===== src/rtl/cdc_fifo_reader_if.sv =====
// Bundles the FIFO read-side pop interface and the downstream valid/ready stream.
// master: the reader block; slave: the FIFO plus the downstream consumer.
interface cdc_fifo_reader_if #(
  parameter int data_width = 32
);
  logic [data_width-1:0] read_data;
  logic                  read_valid;
  logic                  read_ack;
  logic [data_width-1:0] out_data;
  logic                  out_valid;
  logic                  out_ready;

  modport master (
    input  read_data, read_valid, out_ready,
    output read_ack, out_data, out_valid
  );

  modport slave (
    output read_data, read_valid, out_ready,
    input  read_ack, out_data, out_valid
  );
endinterface


===== src/rtl/cdc_fifo_reader.sv =====
// Read-domain consumer for the dual-clock FIFO: credit-based pre-committed pops into a local store.
// Optional CDC_FIFO_READER_COUNT_EN adds a 32-bit count of downstream transfers (word_count).
module cdc_fifo_reader #(
  parameter int data_width   = 32,
  parameter int buffer_depth = 4
) (
  input  logic                          clk,
  input  logic                          reset_n,
  cdc_fifo_reader_if.master             bus,
  output logic [$clog2(buffer_depth):0] count
`ifdef CDC_FIFO_READER_COUNT_EN
  ,
  output logic [31:0]                   word_count
`endif
);

  localparam int ptr_w = $clog2(buffer_depth);
  localparam int cnt_w = ptr_w + 1;

  logic                  ack_reg;
  logic                  run_reg;
  logic [cnt_w-1:0]      count_reg;
  logic [cnt_w-1:0]      count_next;
  logic [ptr_w-1:0]      wr_ptr_reg;
  logic [ptr_w-1:0]      rd_ptr_reg;
  logic [data_width-1:0] store [buffer_depth];

  logic                  capture;
  logic                  pop;
  logic [cnt_w:0]        credit_sum;

  // A word on read_data is ours only if we acked at the previous edge.
  assign capture = ack_reg && bus.read_valid;
  assign pop     = (count_reg != '0) && bus.out_ready;

  // Reserve a slot for the in-flight pop; downstream pops this cycle are deliberately ignored.
  assign credit_sum   = {1'b0, count_reg} + {{cnt_w{1'b0}}, ack_reg};
  assign bus.read_ack = run_reg && (credit_sum < (cnt_w + 1)'(buffer_depth));

  assign bus.out_valid = (count_reg != '0);
  assign bus.out_data  = store[rd_ptr_reg];
  assign count         = count_reg;

  always_comb begin
    count_next = count_reg;
    case ({capture, pop})
      2'b10:   count_next = count_reg + cnt_w'(1);
      2'b01:   count_next = count_reg - cnt_w'(1);
      default: count_next = count_reg;
    endcase
  end

  always_ff @(posedge clk or negedge reset_n) begin
    if (!reset_n) begin
      ack_reg    <= 1'b0;
      run_reg    <= 1'b0;
      count_reg  <= '0;
      wr_ptr_reg <= '0;
      rd_ptr_reg <= '0;
    end else begin
      ack_reg   <= bus.read_ack;
      run_reg   <= 1'b1;
      count_reg <= count_next;
      if (capture) begin
        wr_ptr_reg <= wr_ptr_reg + ptr_w'(1);
      end
      if (pop) begin
        rd_ptr_reg <= rd_ptr_reg + ptr_w'(1);
      end
    end
  end

  always_ff @(posedge clk) begin
    if (capture) begin
      store[wr_ptr_reg] <= bus.read_data;
    end
  end

`ifdef CDC_FIFO_READER_COUNT_EN
  logic [31:0] word_count_reg;

  always_ff @(posedge clk or negedge reset_n) begin
    if (!reset_n) begin
      word_count_reg <= '0;
    end else if (pop) begin
      word_count_reg <= word_count_reg + 32'd1;
    end
  end

  assign word_count = word_count_reg;
`endif

endmodule


===== src/flat_wrapper.sv =====
// flat-port wrapper written by rule: the top's interface ports become plain ports
module cdc_fifo_reader_flat 
#(
  parameter int data_width   = 32,
  parameter int buffer_depth = 4
)
  (clk, reset_n, count, bus_read_data, bus_read_valid, bus_out_ready, bus_read_ack, bus_out_data, bus_out_valid);
  cdc_fifo_reader_if #(.data_width(data_width)) bus_i ();
  input  logic clk;
  input  logic reset_n;
  output logic [$clog2(buffer_depth):0] count;
  input wire logic [$bits(bus_i.read_data)-1:0] bus_read_data;
  input wire logic [$bits(bus_i.read_valid)-1:0] bus_read_valid;
  input wire logic [$bits(bus_i.out_ready)-1:0] bus_out_ready;
  output wire logic [$bits(bus_i.read_ack)-1:0] bus_read_ack;
  output wire logic [$bits(bus_i.out_data)-1:0] bus_out_data;
  output wire logic [$bits(bus_i.out_valid)-1:0] bus_out_valid;
  assign bus_i.read_data = bus_read_data;
  assign bus_i.read_valid = bus_read_valid;
  assign bus_i.out_ready = bus_out_ready;
  assign bus_read_ack = bus_i.read_ack;
  assign bus_out_data = bus_i.out_data;
  assign bus_out_valid = bus_i.out_valid;
  cdc_fifo_reader #(.data_width(data_width), .buffer_depth(buffer_depth)) u_core (.clk(clk), .reset_n(reset_n), .bus(bus_i), .count(count));
endmodule

===== config.mk =====
export PLATFORM = ihp-sg13g2
export DESIGN_NAME = cdc_fifo_reader_flat
export DESIGN_NICKNAME = d
export VERILOG_FILES = /design/src/rtl/cdc_fifo_reader_if.sv /design/src/rtl/cdc_fifo_reader.sv /design/src/flat_wrapper.sv
export SDC_FILE = /design/constraint.sdc
export NUM_CORES = 1
export LEC_CHECK = 0
export BUFFER_PORTS_ARGS = -buffer_cell sg13g2_buf_2
export CAP_MARGIN = 20
export CORE_UTILIZATION = 40
export DETAILED_ROUTE_END_ITERATION = 8
export SLEW_MARGIN = 20
export SYNTH_ARGS = -nofsm -noshare
export SYNTH_HDL_FRONTEND = slang
export SYNTH_SLANG_ARGS = --single-unit

===== constraint.sdc =====
create_clock -name clk -period 1.4 [get_ports clk]
set_clock_uncertainty 0.05 [all_clocks]
set_input_delay 0.28 -clock clk [delete_from_list [all_inputs] [get_ports clk]]
set_output_delay 0.28 -clock clk [all_outputs]
set_load 0.01 [all_outputs]

==> summary.md, run 1 <==
| Metric | Value |
|---|---|
| RSZ-0062 raised after global routing | `yes` |
| Setup ws final | `-39.00 ps` |
| Worst r2r src | `u_core.wr_ptr_reg[0]` |
| Clock root buffer | `buf_8` |
| Reg clk slew, reported paths | `around 20 ps` |
| First-pass GRT wire length | `27,630 um` |
| Final HPWL DP | `between 10,000 and 15,000 um` |
| Antenna diodes | `0` |
| Final min period | `between 1000 and 1500 ps` |
| Cell Pwr Density | `1251 nW/um2` |
| Clock H-tree levels | `5` |
| Post-place setup slack | `approximately 100 ps` |
| Post-DRT Antenna Nets | `0` |
| Path type of the worst setup path | `flop to output pin` |
| Seq/Total Area, Yosys | `between 60% and 70%` |
| CP Max Fanout | `8` |
| Total length of routed wires | `17,920 um` |
| Mapped Cells | `roughly 360` |
| Worst Setup Start Kind | `flop` |
| Hold Crit Depth | `2` |
| Max_cap viols | `0` |
| Worst-Skew Late Latency | `~360 ps` |
| Reg-to-reg slack, setup | `around 220 ps` |
| Clock sink count | `roughly 140` |
| Pin count of the biggest net entering global routing | `17` |
| Die height | `slightly above 200 um` |
| Die Area | `40,520 um2` |
| Worst hold path type | `input pin to flop` |
| Worst Hold End | `u_core.store[3][18]` |
| Multi-input combinational cell area | `just under 4000 um2` |
| CTS tree | `built` |
| CORE AREA | `26,920 um2` |
| Router iterations before antenna repair | `4` |
| Post-Syn Area | `between 10,000 and 15,000 um2` |
| Starting Density | `between 40% and 50%` |
| WL per Instance | `27.91 um` |
| Largest area contributor in the netlist | `dfrbpq_1` |
| Fillers | `between 1,000 and 1,500` |
| Static Leak | `about 900 nW` |
| Violated checks | `max-fanout violations, negative setup slack` |
| Share of layout cells above drive strength 1 | `about a quarter` |
| Initial antenna violation count | `0` |
| Fin cells | `around 640` |
| Via count | `~3,500` |
| Nets | `approximately 670` |
| Peak VDD IR | `around 10 mV` |
| Area growth from synthesis to layout | `31.05%` |
| Width of the die | `just over 200 um` |
| Worst rel slew slack | `91.03%` |
| Max reg flops | `~130` |
| Slew Limit Fails | `0` |
| Port bufs | `72` |
| Tcrit/Tclk final | `102.8%` |
| Final hold vios | `0` |
| CTS Buffer Depth | `3` |
| Cell total after placement | `575` |
| Crit path capture type | `output pin` |
| Overall routing resource usage | `6.158%` |
| Status | `finished with violations` |
| Cts bufs inserted | `between 40 and 50` |
| Flop and latch count out of synthesis | `137` |
| # DRC | `0` |
| FF-to-FF End | `u_core.store[3][23]` |
| Syn_area_per_cell | `approximately 31 um2` |
| CP Data Arrival Time | `around 1100 ps` |
| Max-fanout violation count | `1` |
| DRT iter0 DRCs | `between 100 and 150` |
| Cell variety after synth | `28` |
| Final number of setup-violating endpoints | `15` |
| # IOs | `73` |
| Via density | `5.391` |
| Gr ovfl total | `0` |
| Synthesis Warnings | `1` |
| Number of global-route vias before repair | `slightly above 4,000` |
| Worst Path Required | `~1100 ps` |
| Worst reg2reg path depth | `4` |
| Worst hold path startpoint | `bus_read_data[18]` |
| # Taps | `0` |
| FF+latch area | `about 6700 um2` |
| Slew at the pin with the worst max-slew slack | `about 220 ps` |
| Site Rows | `43` |
| Fmax | `0.6949 GHz` |
| GP Congestion | `approximately 0.49` |
| Area contributors post-synth | `dfrbpq_1 (61%), mux2_1 (20%), mux4_1 (11%)` |
| Final TNS setup | `-342.3 ps` |
| Synth top area share | `60.67%` |
cell usage in the layout, fill, tap and decap left out, types with 2 or more instances in the layout:
master	instances
dfrbpq_2	2
buf_2	88
buf_4	4
tiehi	129
nor3_2	2
nand3_1	3
nand2b_1	5
buf_8	46
xnor2_1	5
buf_16	18
o21ai_1	2
mux2_1	124
a21oi_1	4
mux2_2	4
mux4_1	32
dfrbpq_1	135
buf_1	13
nor2_1	4
inv_1	10
cell families after synthesis:
| kind of cell | after synthesis | share of synthesized area, % |
|---|---|---|
| buffers and inverters | 27 | 3.805 |
| AND/OR/NAND/NOR | 25 | 2.231 |
| flip-flops | 137 | 60.67 |
| multiplexers | 160 | 32.08 |
| other | 1 | 0.06561 |
| XOR/XNOR | 5 | 0.6561 |
| AO/OA/AOI/OAI | 6 | 0.4920 |
critical path, cell delays in order (launching register included):
cell	delay, ps
dfrbpq_2	210
buf_8	100
buf_16	90
mux4_1	250
buf_2	100
power breakdown:
| group | switching, mW | internal, mW |
|---|---|---|
| Combinational | 1.62 | 3.11 |
| Sequential | 0.675 | 7.93 |
| Clock | 1.40 | 3.40 |
| Total | 3.69 | 14.4 |
metal layers:
| metal | wire length, um | track usage [%] | part of all wire, % | vias to the layer above |
|---|---|---|---|---|
| Metal2 | 9677 | 14.62 | 54 | 1534 |
| Metal3 | 8175 | 10.41 | 46 | 12 |
| Metal1 | - | - | - | 1915 |
| Metal5 | 0 | 0 | 0 | - |
| Metal4 | 65 | 0 | 0.36 | 0 |
worst max path at each step:
stage | start | depth (start not counted) | end
final | u_core.rd_ptr_reg[0] | 4 | bus_out_data[15]
after global routing | u_core.rd_ptr_reg[0] | 4 | bus_out_data[11]
after CTS | u_core.rd_ptr_reg[0] | 4 | bus_out_data[15]
after detailed placement | bus_read_valid | 5 | u_core.store[3][23]
after global placement | bus_read_valid | 5 | u_core.store[3][18]
after floorplan | u_core.rd_ptr_reg[0] | 3 | bus_out_data[10]
through the flow:
| stage | hold WS, ps | total power [mW] | utilization, % | instance area [um2] |
|---|---|---|---|---|
| finish | 66.00 | 18.13 | 53.86 | 14500 |
| global route | 6.873 | 18.91 | 53.86 | 14500 |
| CTS | 6.734 | 18.23 | 53.56 | 14420 |
| detailed placement | 214.0 | 13.13 | 47.15 | 12690 |
| global placement | 219.7 | 13.01 | 47.15 | 12690 |
| floorplan | 227.6 | 11.55 | - | 11990 |
synthesized netlist by cell type:
master,n
mux2_2,4
or2_2,1
nand4_1,1
buf_2,4
a21oi_1,4
o21ai_1,2
and2_1,1
nand2b_1,5
buf_4,1
or2_1,1
buf_1,8
tiehi,1
nor2_1,4
dfrbpq_1,137
nor2_2,1
mux4_1,32
and3_1,1
inv_1,1
buf_8,13
nand2_1,1
nand3b_1,1
nor3_1,1
nand2_2,1
xnor2_1,5
nor3_2,2
nor2b_1,1
nand3_1,3
mux2_1,124
what timing repair did:
| item | 4_1_cts | 5_1_grt |
|---|---|---|
| setup endpoints to repair | 32 | 32 |
| hold endpoints to repair | 0 | 1 |
| pin swaps | 0 | 0 |
| hold buffers | 0 | 1 |
| setup buffers | 4 | 4 |
| resized for setup | 15 | 7 |
area by class of cell:
class	instances	share of cell area (%)
Tie cell	129	6.458
Timing Repair Buffer	121	9.412
Sequential cell	137	46.32
Clock inverter	9	0.3379
Multi-Input combinational cell	196	27.06
Inverter	1	0.03755
Clock buffer	49	10.38
Note: power is estimated with default switching activity, not from simulation.
==> run 2, diff against run 1 <==
--- a/config.mk
+++ b/config.mk
@@ -7,8 +7,11 @@
 export LEC_CHECK = 0
 export BUFFER_PORTS_ARGS = -buffer_cell sg13g2_buf_2
 export CAP_MARGIN = 20
+export CELL_PAD_IN_SITES_DETAIL_PLACEMENT = 0
+export CELL_PAD_IN_SITES_GLOBAL_PLACEMENT = 1
 export CORE_UTILIZATION = 40
 export DETAILED_ROUTE_END_ITERATION = 8
+export PLACE_DENSITY_LB_ADDON = 0.1
 export SLEW_MARGIN = 20
 export SYNTH_ARGS = -nofsm -noshare
 export SYNTH_HDL_FRONTEND = slang
==> run 2 against run 1 <==
- the flow still finishes with violations (max-fanout violations, negative setup slack)
- cell count is 1.4% lower
- sequential power hardly changed
- die area stayed put
- critical path depth stayed put
- utilization is 0.30 points lower
- count of clock-buffer cells in the layout stayed put
- combinational power is 3% lower
- largest cell class unchanged
- highest routed layer unchanged
- fmax is 0.71% higher
- largest power group unchanged
==> summary.md, run 2 (synthesis gave the netlist of run 1 again) <==
| Metric | Value |
|---|---|
| Status | `finished with violations` |
| Violated checks | `max-fanout violations, negative setup slack` |
| Cell breakdown of the critical path | `buf_16 -> buf_16 -> mux4_1 -> buf_2` |
| Slew at the pin with the worst max-slew slack | `185.7 ps` |
| CTS tree | `built` |
| Via count | `roughly 3,400` |
| WL per Instance | `about 29 um` |
| Critical path's top delay family | `buffers and inverters` |
| Fmax | `approximately 0.7 GHz` |
| Via density | `~5.4` |
| CP Data Arrival Time | `roughly 1100 ps` |
| Share of layout cells above drive strength 1 | `roughly a quarter` |
| First-pass GRT wire length | `approximately 28,000 um` |
| Overall routing resource usage | `roughly 6.3%` |
| CP Max Fanout | `8` |
| Post-place setup slack | `about 160 ps` |
| Worst-Skew Late Latency | `between 300 and 400 ps` |
| Width of the die | `201.3 um` |
| CTS Buffer Depth | `3` |
| Cell total after placement | `~570` |
| WHS | `approximately 70 ps` |
| Die Area | `40,520 um2` |
| Reg clk slew, reported paths | `roughly 30 ps` |
| Starting Density | `41.10%` |
| Total length of routed wires | `roughly 18,000 um` |
| Worst Path Required | `1070 ps` |
| # DRC | `0` |
| Max-fanout violation count | `1` |
| Final TNS setup | `-205.6 ps` |
| Worst hold path type | `input pin to flop` |
| Clock sink count | `~140` |
| Cts bufs inserted | `roughly 50` |
| Tcrit/Tclk final | `102.1%` |
| Clock root buffer | `buf_8` |
| Crit path capture type | `output pin` |
| Cts hold-fix bufs | `0` |
| Setup ws final | `-28.85 ps` |
| Fin cells | `~630` |
| CORE AREA | `about 27,000 um2` |
| Post-DRT Antenna Nets | `0` |
| Initial antenna violation count | `0` |
| Worst rel slew slack | `between 90 and 100%` |
| Metal2 Wirelength | `just over 9000 um` |
| # Taps | `0` |
| Fillers | `about 1,400` |
| Peak VDD IR | `between 10 and 15 mV` |
| Crit path buf inv count | `3` |
| Max reg flops | `around 130` |
| Clock H-tree levels | `5` |
| Antenna diodes | `0` |
| Final min period | `between 1000 and 1500 ps` |
| Cell Pwr Density | `roughly 1300 nW/um2` |
| Final hold vios | `0` |
| # IOs | `73` |
| Slowest cell on crit path | `mux4_1` |
| Site Rows | `43` |
| Most frequent cells in the layout | `dfrbpq_1 (136), tiehi (129), mux2_1 (124), buf_2 (82), buf_8 (40)` |
| Metal4 wire length | `15 um` |
| Metal3 WL post-DR | `roughly 9000 um` |
| GP Congestion | `roughly 0.50` |
| CP peak stage delay | `between 200 and 250 ps` |
| Port bufs | `just over 70` |
| Final number of setup-violating endpoints | `16` |
| Number of global-route vias before repair | `4,060` |
| Static Leak | `898.9 nW` |
| Router iterations before antenna repair | `4` |
| Commonest non-fill, non-tap cell in the layout | `dfrbpq_1` |
| Path type of the worst setup path | `flop to output pin` |
| Worst Setup Start Kind | `flop` |
| Final HPWL DP | `roughly 13,000 um` |
| Cell repeated most along the worst path | `buf_16` |
| Area growth from synthesis to layout | `30.33%` |
| Die height | `between 200 and 250 um` |
| Gr ovfl total | `0` |
| Slew Limit Fails | `0` |
| Nets | `roughly 660` |
| DRT iter0 DRCs | `90` |
| Max_cap viols | `0` |
| Pin count of the biggest net entering global routing | `17` |
| RSZ-0062 raised after global routing | `yes` |
## run 2: where the power goes
part / total [mW] / internal [mW] / switching [mW]
logic: 4.61 / 3.03 / 1.57
clock network: 4.84 / 3.40 / 1.43
registers: 8.59 / 7.92 / 0.668
## run 2: path summary, 6_finish.rpt
check,startpoint,endpoint,slack [ps],depth (start not counted)
max,u_core.rd_ptr_reg[0],bus_out_data[20],-30,4
min,bus_read_data[17],u_core.store[1][17],70,2
max reg2reg,u_core.wr_ptr_reg[0],u_core.store[3][21],280,5
min reg2reg,u_core.run_reg,u_core.ack_reg,220,2
max in group asynchronous,reset_n,u_core.wr_ptr_reg[1],1020,2
min in group asynchronous,reset_n,u_core.count[0],80,1
## run 2: final cells by class
class / instances / area, um2 / share of cell area (%)
Tie cell: 129 / 936.2 / 6.494
Inverter: 1 / 5.443 / 0.03775
Sequential cell: 137 / 6713 / 46.56
Clock inverter: 9 / 48.99 / 0.3398
Multi-Input combinational cell: 196 / 3923 / 27.21
Timing Repair Buffer: 112 / 1286 / 8.923
Clock buffer: 49 / 1504 / 10.43
## run 2: stage by stage
stage                     utilization [%]  total power, mW  area (um2)
after floorplan                         -            11.55       11990
after global placement              47.04            13.04       12660
after detailed placement            47.04            13.10       12660
after CTS                           53.31            18.17       14350
after global routing                53.56            18.88       14420
final                               53.56            18.03       14420
## run 2: repair_timing
action                                  CTS  global route
resized for setup                        14             4
setup buffers                             2             2
hold endpoints to repair                  0             0
endpoints found under the setup margin   30            33
## run 2: layer usage
metal | part of all wire [%] | GRT usage, % | vias to the layer above
Metal1 | - | - | 1886
Metal2 | 51 | 14.36 | 1547
Metal3 | 49 | 11.22 | 8
Metal4 | 0.083 | 0 | 0
Metal5 | 0 | 0 | -
==> run 3, diff against run 2 <==
--- a/config.mk
+++ b/config.mk
@@ -10,6 +10,7 @@
 export CELL_PAD_IN_SITES_DETAIL_PLACEMENT = 0
 export CELL_PAD_IN_SITES_GLOBAL_PLACEMENT = 1
 export CORE_UTILIZATION = 40
+export CTS_CLUSTER_DIAMETER = 200
 export DETAILED_ROUTE_END_ITERATION = 8
 export PLACE_DENSITY_LB_ADDON = 0.1
 export SLEW_MARGIN = 20
==> constraint.sdc (replaced) <==
create_clock -name clk -period 1.4 [get_ports clk]
set_clock_uncertainty 0.05 [all_clocks]
set_input_delay 0.14 -clock clk [delete_from_list [all_inputs] [get_ports clk]]
set_output_delay 0.14 -clock clk [all_outputs]
set_load 0.01 [all_outputs]
==> run 3 against run 2 <==
- first-iteration DRC count up 3.3%
- critical path depth is 1 lower
- combinational power decreased by 3%
- the flow finishes with violations (max-fanout violations)
- power shrank 0.66%
- flip-flop and latch count is the same
- cell area grew 2.9%
- sequential power is essentially flat
- non-clock buffer count increased by 36
- die area did not move
==> summary.md, run 3 (synthesis gave the netlist of run 1 again) <==
| Metric | Value |
|---|---|
| Reg-to-reg slack, setup | `~190 ps` |
| CTS Buffer Depth | `3` |
| Via density | `approximately 5.4` |
| Die Area | `approximately 41,000 um2` |
| Final min period | `about 1400 ps` |
| Tcrit/Tclk final | `96.87%` |
| GP Congestion | `around 0.50` |
| # DRC | `0` |
| Cell Pwr Density | `about 1200 nW/um2` |
| Status | `finished with violations` |
| Register share of total power | `48.1%` |
| Cts bufs inserted | `49` |
| Cell breakdown of the critical path | `buf_4 -> mux4_1 -> buf_2` |
| Area growth from synthesis to layout | `34.11%` |
| Clock H-tree levels | `5` |
| Router iterations before antenna repair | `3` |
| Crit path buf inv count | `2` |
| Path type of the worst setup path | `flop to output pin` |
| Worst-Skew Late Latency | `around 370 ps` |
| Hold Crit Depth | `2` |
| Final Total Pwr | `around 18 mW` |
| Violated checks | `max-fanout violations` |
| Final hold vios | `0` |
| Final number of setup-violating endpoints | `0` |
| Fmax | `~0.74 GHz` |
| CTS tree | `built` |
| CORE AREA | `26,920 um2` |
| Metal4 wire length | `roughly 27 um` |
| Initial antenna violation count | `0` |
| CP Max Fanout | `8` |
| Worst reg2reg path depth | `4` |
| Logic gate share of total power | `about 25%` |
| Metal3 WL post-DR | `roughly 9000 um` |
| Reg clk slew, reported paths | `roughly 20 ps` |
| Share of layout cells above drive strength 1 | `a little under a quarter` |
| Clock power frac | `roughly 27%` |
| Worst Hold End | `u_core.ack_reg` |
| Max reg flops | `128` |
| Most frequent cells in the layout | `dfrbpq_1 (135), tiehi (129), mux2_1 (124), buf_2 (86), buf_8 (38)` |
| CP peak stage delay | `around 270 ps` |
| # IOs | `73` |
| Width of the die | `201.3 um` |
| WL per Instance | `approximately 28 um` |
| Clock sink count | `~140` |
| Port bufs | `72` |
| Critical path's top delay family | `buffers and inverters` |
| Worst rel slew slack | `a little under nine tenths` |
| Final HPWL DP | `between 10,000 and 15,000 um` |
| Pin count of the biggest net entering global routing | `17` |
| Fin cells | `between 600 and 700` |
| DP Area | `about 13,000 um2` |
| Max-fanout violation count | `1` |
| Overall routing resource usage | `under 10%` |
| Crit path from | `u_core.rd_ptr_reg[0]` |
| WHS | `231.8 ps` |
| Max_cap viols | `0` |
| Via count | `approximately 3,600` |
| Peak VDD IR | `between 9 and 10 mV` |
| Worst Setup Start Kind | `flop` |
| Site Rows | `43` |
| Die height | `~200 um` |
| DRT iter0 DRCs | `93` |
| Slowest cell on crit path | `mux4_1` |
| Worst hold path type | `flop to flop` |
| CP Data Arrival Time | `between 1000 and 1500 ps` |
| Nets | `698` |
| Clock root buffer | `buf_8` |
| Number of global-route vias before repair | `4,231` |
| Crit path capture type | `output pin` |
| RSZ-0062 raised after global routing | `yes` |
| Int Pwr | `around 14 mW` |
| Final TNS setup | `0 ps` |
| First-pass GRT wire length | `28,920 um` |
| Slew Limit Fails | `0` |
| Static Leak | `~900 nW` |
| Total length of routed wires | `about 19,000 um` |
| Post-DRT Antenna Nets | `0` |
| Setup ws final | `roughly 44 ps` |
| FF-to-FF End | `u_core.store[0][26]` |
| Worst hold path startpoint | `u_core.run_reg` |
| Worst r2r src | `u_core.ack_reg` |
| Cell total after placement | `about 570` |
| Psw | `roughly 3.7 mW` |
| Core Util, Final | `55.12%` |
| Slew at the pin with the worst max-slew slack | `around 350 ps` |
| Cell area after layout | `roughly 15,000 um2` |
| Post-place setup slack | `171.4 ps` |
| Starting Density | `41.10%` |
| Antenna diodes | `0` |
| Metal2 Wirelength | `9701 um` |
| Worst Path Required | `1210 ps` |
| Commonest non-fill, non-tap cell in the layout | `dfrbpq_1` |
| Sw frac | `between 20% and 30%` |
| Gr ovfl total | `0` |
| # Taps | `0` |
-- run 3: power by group through the flow --
stage	clock network (mW)	registers, mW	logic, mW
after CTS	4.86	8.65	4.55
after global placement	0	8.65	4.36
after floorplan	0	8.36	3.19
after global routing	5.05	8.79	4.88
final	4.80	8.62	4.49
after detailed placement	0	8.69	4.39
-- run 3: worst min-delay path: stages (launching register included) --
cell and delay (ps):
dfrbpq_1 160, nand2b_1 40, a21oi_1 40
-- run 3: how the worst max path moves through the flow --
stage,endpoint,slack (ps),cells after the start
CTS,bus_out_data[21],5,3
floorplan,u_core.store[0][0],380,5
global route,bus_out_data[17],-30,3
detailed placement,u_core.store[0][13],170,4
finish,bus_out_data[21],40,3
global placement,u_core.store[0][15],160,5
-- run 3: layout make-up --
cell class / count / area, um2
clock buffer: 49 / 1504
clock inverter: 9 / 48.99
fill: 1372 / 12080
inverter: 1 / 5.443
multi-input combinational: 196 / 3923
sequential: 137 / 6715
tie: 129 / 936.2
timing repair buffer: 148 / 1704
-- run 3: per-layer routing --
metal   GRT usage (%)  share of wire, %  up-vias
Metal1              -                 -     1970
Metal2          14.73                52     1616
Metal3          11.28                47        6
Metal4              0              0.15        0
Metal5              0                 0        -
-- run 3: what timing repair did --
action | in CTS | in global routing
hold buffers | 35 | 0
resized for setup | 8 | 5
setup buffers | 3 | 1
setup endpoints to repair | 30 | 17
endpoints found under the hold margin | 133 | 0
pin swaps | 0 | 0
